==> config.mk <==
export PLATFORM = asap7
export DESIGN_NAME = businv_decoder
export DESIGN_NICKNAME = d
export VERILOG_FILES = /design/src/rtl/businv_decoder.sv
export SDC_FILE = /design/constraint.sdc
export NUM_CORES = 1
export LEC_CHECK = 0
export ABC_AREA = 1
export BUFFER_PORTS_ARGS = -buffer_cell BUFx2_ASAP7_75t_R
export CAP_MARGIN = 20
export CELL_PAD_IN_SITES_DETAIL_PLACEMENT = 0
export CELL_PAD_IN_SITES_GLOBAL_PLACEMENT = 1
export CORE_MARGIN = 1.2
export CORE_UTILIZATION = 43
export CORNER = WC
export DETAILED_ROUTE_END_ITERATION = 10
export GPL_TIMING_DRIVEN = 1
export PLACE_DENSITY = 0.83
export SLEW_MARGIN = 40
export SYNTH_ARGS = -nofsm -noshare
export SYNTH_HDL_FRONTEND = slang
export SYNTH_SLANG_ARGS = --single-unit
export TNS_END_PERCENT = 1
==> constraint.sdc <==
# times in ps, capacitances in fF
create_clock -name ck -period 1030 [get_ports ck]
set_clock_uncertainty 15 [all_clocks]
set_input_delay 51.5 -clock ck [delete_from_list [all_inputs] [get_ports ck]]
set_output_delay 51.5 -clock ck [all_outputs]
set_load 1 [all_outputs]
==> src/rtl/businv_decoder.sv <==
// Bus-invert receiver: restores data from W+1 line words, buffers it in a
// 2-entry FIFO and keeps transition / violation statistics for the link.
module businv_decoder #(
   parameter int W     = 8,
   parameter int CNT_W = 16,
   parameter int MAX_T = 4
) (
   input  logic             ck,
   input  logic             rst,
   input  logic [W:0]       bus_in,
   input  logic             in_valid,
   output logic             in_ready,
   output logic [W-1:0]     dout,
   output logic             out_valid,
   input  logic             out_ready,
   input  logic             clr_stats,
   output logic [CNT_W-1:0] trans_total,
   output logic [CNT_W-1:0] viol_cnt,
   output logic             viol_flag
);

   localparam int TW = $clog2(W + 2);

   function automatic logic [TW-1:0] popcnt(input logic [W:0] v);
      logic [TW-1:0] c;
      c = '0;
      for (int i = 0; i <= W; i++) c = c + TW'(v[i]);
      return c;
   endfunction

   function automatic logic [CNT_W-1:0] sat_add(input logic [CNT_W-1:0] a,
                                                input logic [CNT_W-1:0] b);
      logic [CNT_W:0] s;
      s = {1'b0, a} + {1'b0, b};
      return s[CNT_W] ? {CNT_W{1'b1}} : s[CNT_W-1:0];
   endfunction

   logic [W:0]    prev_bus;
   logic [1:0]    occ;
   logic [W-1:0]  tail;
   logic          push_p0, pop_p0, viol_p0;
   logic [TW-1:0] t_p0;
   logic [W-1:0]  data_p0;
   logic [CNT_W-1:0] one_c;

   assign one_c     = {{(CNT_W-1){1'b0}}, 1'b1};
   assign in_ready  = (occ != 2'd2);
   assign out_valid = (occ != 2'd0);
   assign push_p0   = in_valid & in_ready;
   assign pop_p0    = out_valid & out_ready;
   assign t_p0      = popcnt(bus_in ^ prev_bus);
   assign viol_p0   = int'(t_p0) > MAX_T;
   assign data_p0   = bus_in[W-1:0] ^ {W{bus_in[W]}};

   // Accept edge: dout is the head register, tail holds the second entry
   always_ff @(posedge ck or posedge rst) begin
      if (rst) begin
         prev_bus <= '0;
         occ      <= 2'd0;
         dout     <= '0;
         tail     <= '0;
      end else begin
         if (push_p0) prev_bus <= bus_in;
         case ({push_p0, pop_p0})
            2'b10: begin
               if (occ == 2'd0) dout <= data_p0;
               else             tail <= data_p0;
               occ <= occ + 2'd1;
            end
            2'b01: begin
               if (occ == 2'd2) dout <= tail;
               occ <= occ - 2'd1;
            end
            2'b11: dout <= data_p0;
            default: ;
         endcase
      end
   end

   always_ff @(posedge ck or posedge rst) begin
      if (rst) begin
         trans_total <= '0;
         viol_cnt    <= '0;
         viol_flag   <= 1'b0;
      end else if (clr_stats) begin
         trans_total <= push_p0 ? CNT_W'(t_p0) : '0;
         viol_cnt    <= (push_p0 && viol_p0) ? one_c : '0;
         viol_flag   <= push_p0 && viol_p0;
      end else if (push_p0) begin
         trans_total <= sat_add(trans_total, CNT_W'(t_p0));
         if (viol_p0) begin
            viol_cnt  <= sat_add(viol_cnt, one_c);
            viol_flag <= 1'b1;
         end
      end
   end

endmodule

==> metrics.yaml <==
clock_tree:
  cts.sinks: 60
  clk_latency_ps: 89
  cts_buffer_depth: 2
  htreeDepth: 3
  clkTransAtPathRegs_ps: 30
  cts_root_buf: "BUFx4"
  cts_resized: 0
  cts_buffers: 9
  tritoncts: "built"
yosys:
  synth_comb_area_leader: "compound AO/OA/AOI/OAI gates"
  synth_flop_cell: "DFFASRHQNx1"
  ys_ff_latch: 60
  synth_compound_area_frac: 0.223
  yosysTopAreaCell: "DFFASRHQNx1"
  async_flop_share: 1.00
  synthTopCellsByArea: "DFFASRHQNx1 (38%), AO21x1 (6.6%), NAND2x1 (6.1%)"
  synth.avg_cell_area_um2: 0.139
  synth.cell_area_um2: 59.8
  yosysWarnings: 1
  synth_cells: 431
  synth_seq_area_share: 0.380
  synthAdderAreaFrac: 0.0261
  synthTopCellsByCount: "DFFASRHQNx1 (60), INVx1 (60), AO21x1 (45), NAND2x1 (42), OAI21x1 (31)"
  yosys.area_share.simple: 0.213
  synthXorXnorAreaFrac: 0.0697
  synth_top_area_frac: 0.380
  ys_types: 38
placement:
  io_buffers: 56
  placed_cells: 625
  place.gp.congestion: 0.535
  place_hpwl_um: 835
worst_hold_path:
  hold_class: "in2reg"
  worstHoldStart: "bus_in[8]"
pwr:
  p_seq_frac: 0.200
  powerDensity_mw_per_mm2: 5470
  leakagePower_nw: 701
  pwr-share-clk: 0.099
  irDropWorstVdd_v: 0.00278
  swShare: 0.464
  p_int_mw: 0.207
  p_switching_mw: 0.180
  pwr-share-comb: 0.700
detailed_routing:
  drtPass1Iterations: 3
  avgRoutedWirePerCell_um: 1.68
  viasPerCell: 6.28
  num_vias: 4132
  drc: 0
  drt-m2-wl_um: 440
  wl_m3_um: 527
  ant_nets: 0
  m4_length_um: 102
  wirelength_mm: 1.10
  drt_iter0_drc: 96
  top_layer_used: "M5"
sta:
  setup_viol: 0
  period_needed_ps: 972
  hold_violations: 0
  finalMaxSlewViolations: 0
  worst_pin_slew_ps: 161
  fmax_ghz: 1.03
  grt_setup_unrepaired: "no"
  slew_headroom: 0.498
  setup-tns-final_ps: 0
  holdWs_ps: 7.07
  timing.final.crit_share: 0.944
setup_path:
  cp_max_fo: 3
  start_kind: "flip-flop"
  cp-end-kind: "flip-flop"
  cp.required_ps: 1068
  criticalPathCategory: "reg2reg"
  cp-startpoint: "prev_bus[1]$_DFFE_PP0P_"
  r2r_slack_ps: 58
  worstPathArrival_ps: 1010
  r2r-start: "prev_bus[1]$_DFFE_PP0P_"
status:
  outcome: "finished clean"
finish:
  drive_above_1_share: 0.302
  area_delta_synth_final_pct: 18.6
  num_antenna_cells: 0
  stdcell_count: 658
  nets: 588
grt:
  grt_pass1_vias: 3864
  grt_max_degree: 35
  overflow: 0
  grt_pass1_wl_mm: 1.81
  grt_usage: 0.0704
floorplan:
  die_w_um: 14.2
  core_area_um2: 136
  initial_core_util: 0.440
  io_pins: 57
  num_rows: 43
  die_h_um: 14.2
  dieArea_um2: 201
flow_run:
  cap_violations: 0
[state kept, by name, indices dropped and copies added, names as in the netlist]
name / flops
dout: 8
occ: 2
prev_bus: 9
tail: 8
trans_total: 16
viol_cnt: 16
viol_flag: 1
[path summary, 6_finish.rpt]
| check | endpoint | cells past startpoint |
|---|---|---|
| max | trans_total[6]$_DFFE_PP0P_ | 19 |
| min in group asynchronous | viol_flag$_DFFE_PP0P_ | 4 |
| max reg2reg | trans_total[6]$_DFFE_PP0P_ | 19 |
| min | prev_bus[8]$_DFFE_PP0P_ | 2 |
| min reg2reg | dout[7]$_DFFE_PP0P_ | 1 |
| max in group asynchronous | tail[4]$_DFFE_PP0P_ | 5 |
[metrics by stage]
| stage | total power [mW] | cell area, um^2 | setup slack (ps) | utilization |
|---|---|---|---|---|
| finish | 0.388 | 70.9 | 57.7 | 0.521 |
| global route | 0.407 | 70.9 | 4.78 | 0.521 |
| CTS | 0.381 | 70.4 | 29.0 | 0.517 |
| detailed placement | 0.342 | 68.1 | 34.8 | 0.500 |
| global placement | 0.339 | 67.8 | 48.9 | 0.498 |
| floorplan | 0.310 | 62.4 | -12.1 | - |
[area by class of cell]
class                           count  area (um^2)
Fill cell                         733         65.2
Multi-Input combinational cell    279         31.9
Clock inverter                      1       0.0729
Sequential cell                    60         22.7
Inverter                           76         3.62
Tap cell                           86         2.51
Clock buffer                       15         1.49
Timing Repair Buffer               81         5.96
Tie cell                           60         2.62
[cells by family after synthesis]
family / count (synthesis)
adder cells (fa/ha/maj): 8
flip-flops: 60
AND/OR/NAND/NOR: 121
buffers and inverters: 92
XOR/XNOR: 26
other: 1
AO/OA/AOI/OAI: 123
[placed cells by master (no fill, tap or decap), types with 12 or more instances in the layout]
cell | synthesis | layout
BUFx2 | 9 | 82
DFFASRHQNx1 | 60 | 60
TIEHIx1 | 1 | 60
INVx1 | 60 | 59
AO21x1 | 45 | 44
NAND2x1 | 42 | 42
OAI21x1 | 31 | 31
NOR2x1 | 26 | 27
AOI21x1 | 24 | 24
XNOR2x2 | 16 | 16
INVx2 | 14 | 14
AND3x1 | 12 | 12
[power by group through the flow]
stage          registers (mW)  logic [mW]  clock network, mW
2_1_floorplan          0.0767       0.233                  0
3_3_place_gp           0.0787       0.260                  0
3_5_place_dp           0.0789       0.263                  0
4_1_cts                0.0778       0.264             0.0393
5_1_grt                0.0786       0.287             0.0411
6_report               0.0776       0.272             0.0386
[critical path, stage by stage, from the launching register on]
cell	delay (ps)
DFFASRHQNx1	97
XNOR2x2	65
FAx1	93
INVx1	29
FAx1	62
INVx1	27
FAx1	33
INVx1	28
FAx1	81
XNOR2x2	77
FAx1	57
NOR2x1	39
AOI21x1	30
INVx1	21
OAI21x1	44
BUFx2	48
NAND2x1	21
NAND2x1	23
AOI21x1	20
OAI22x1	23
[timing repair]
action                     4_1_cts  5_1_grt
setup endpoints to repair        0       11
setup buffers                    0        6
hold endpoints to repair        36        0
hold buffers                    10        0
[metal layers]
layer,up-vias,GRT usage
M3,195,0.134
M2,2322,0.163
M1,1577,-
M7,-,0
M6,0,0
M5,0,0.0215
M4,38,0.0270
Power figures use the tool's default switching activity.
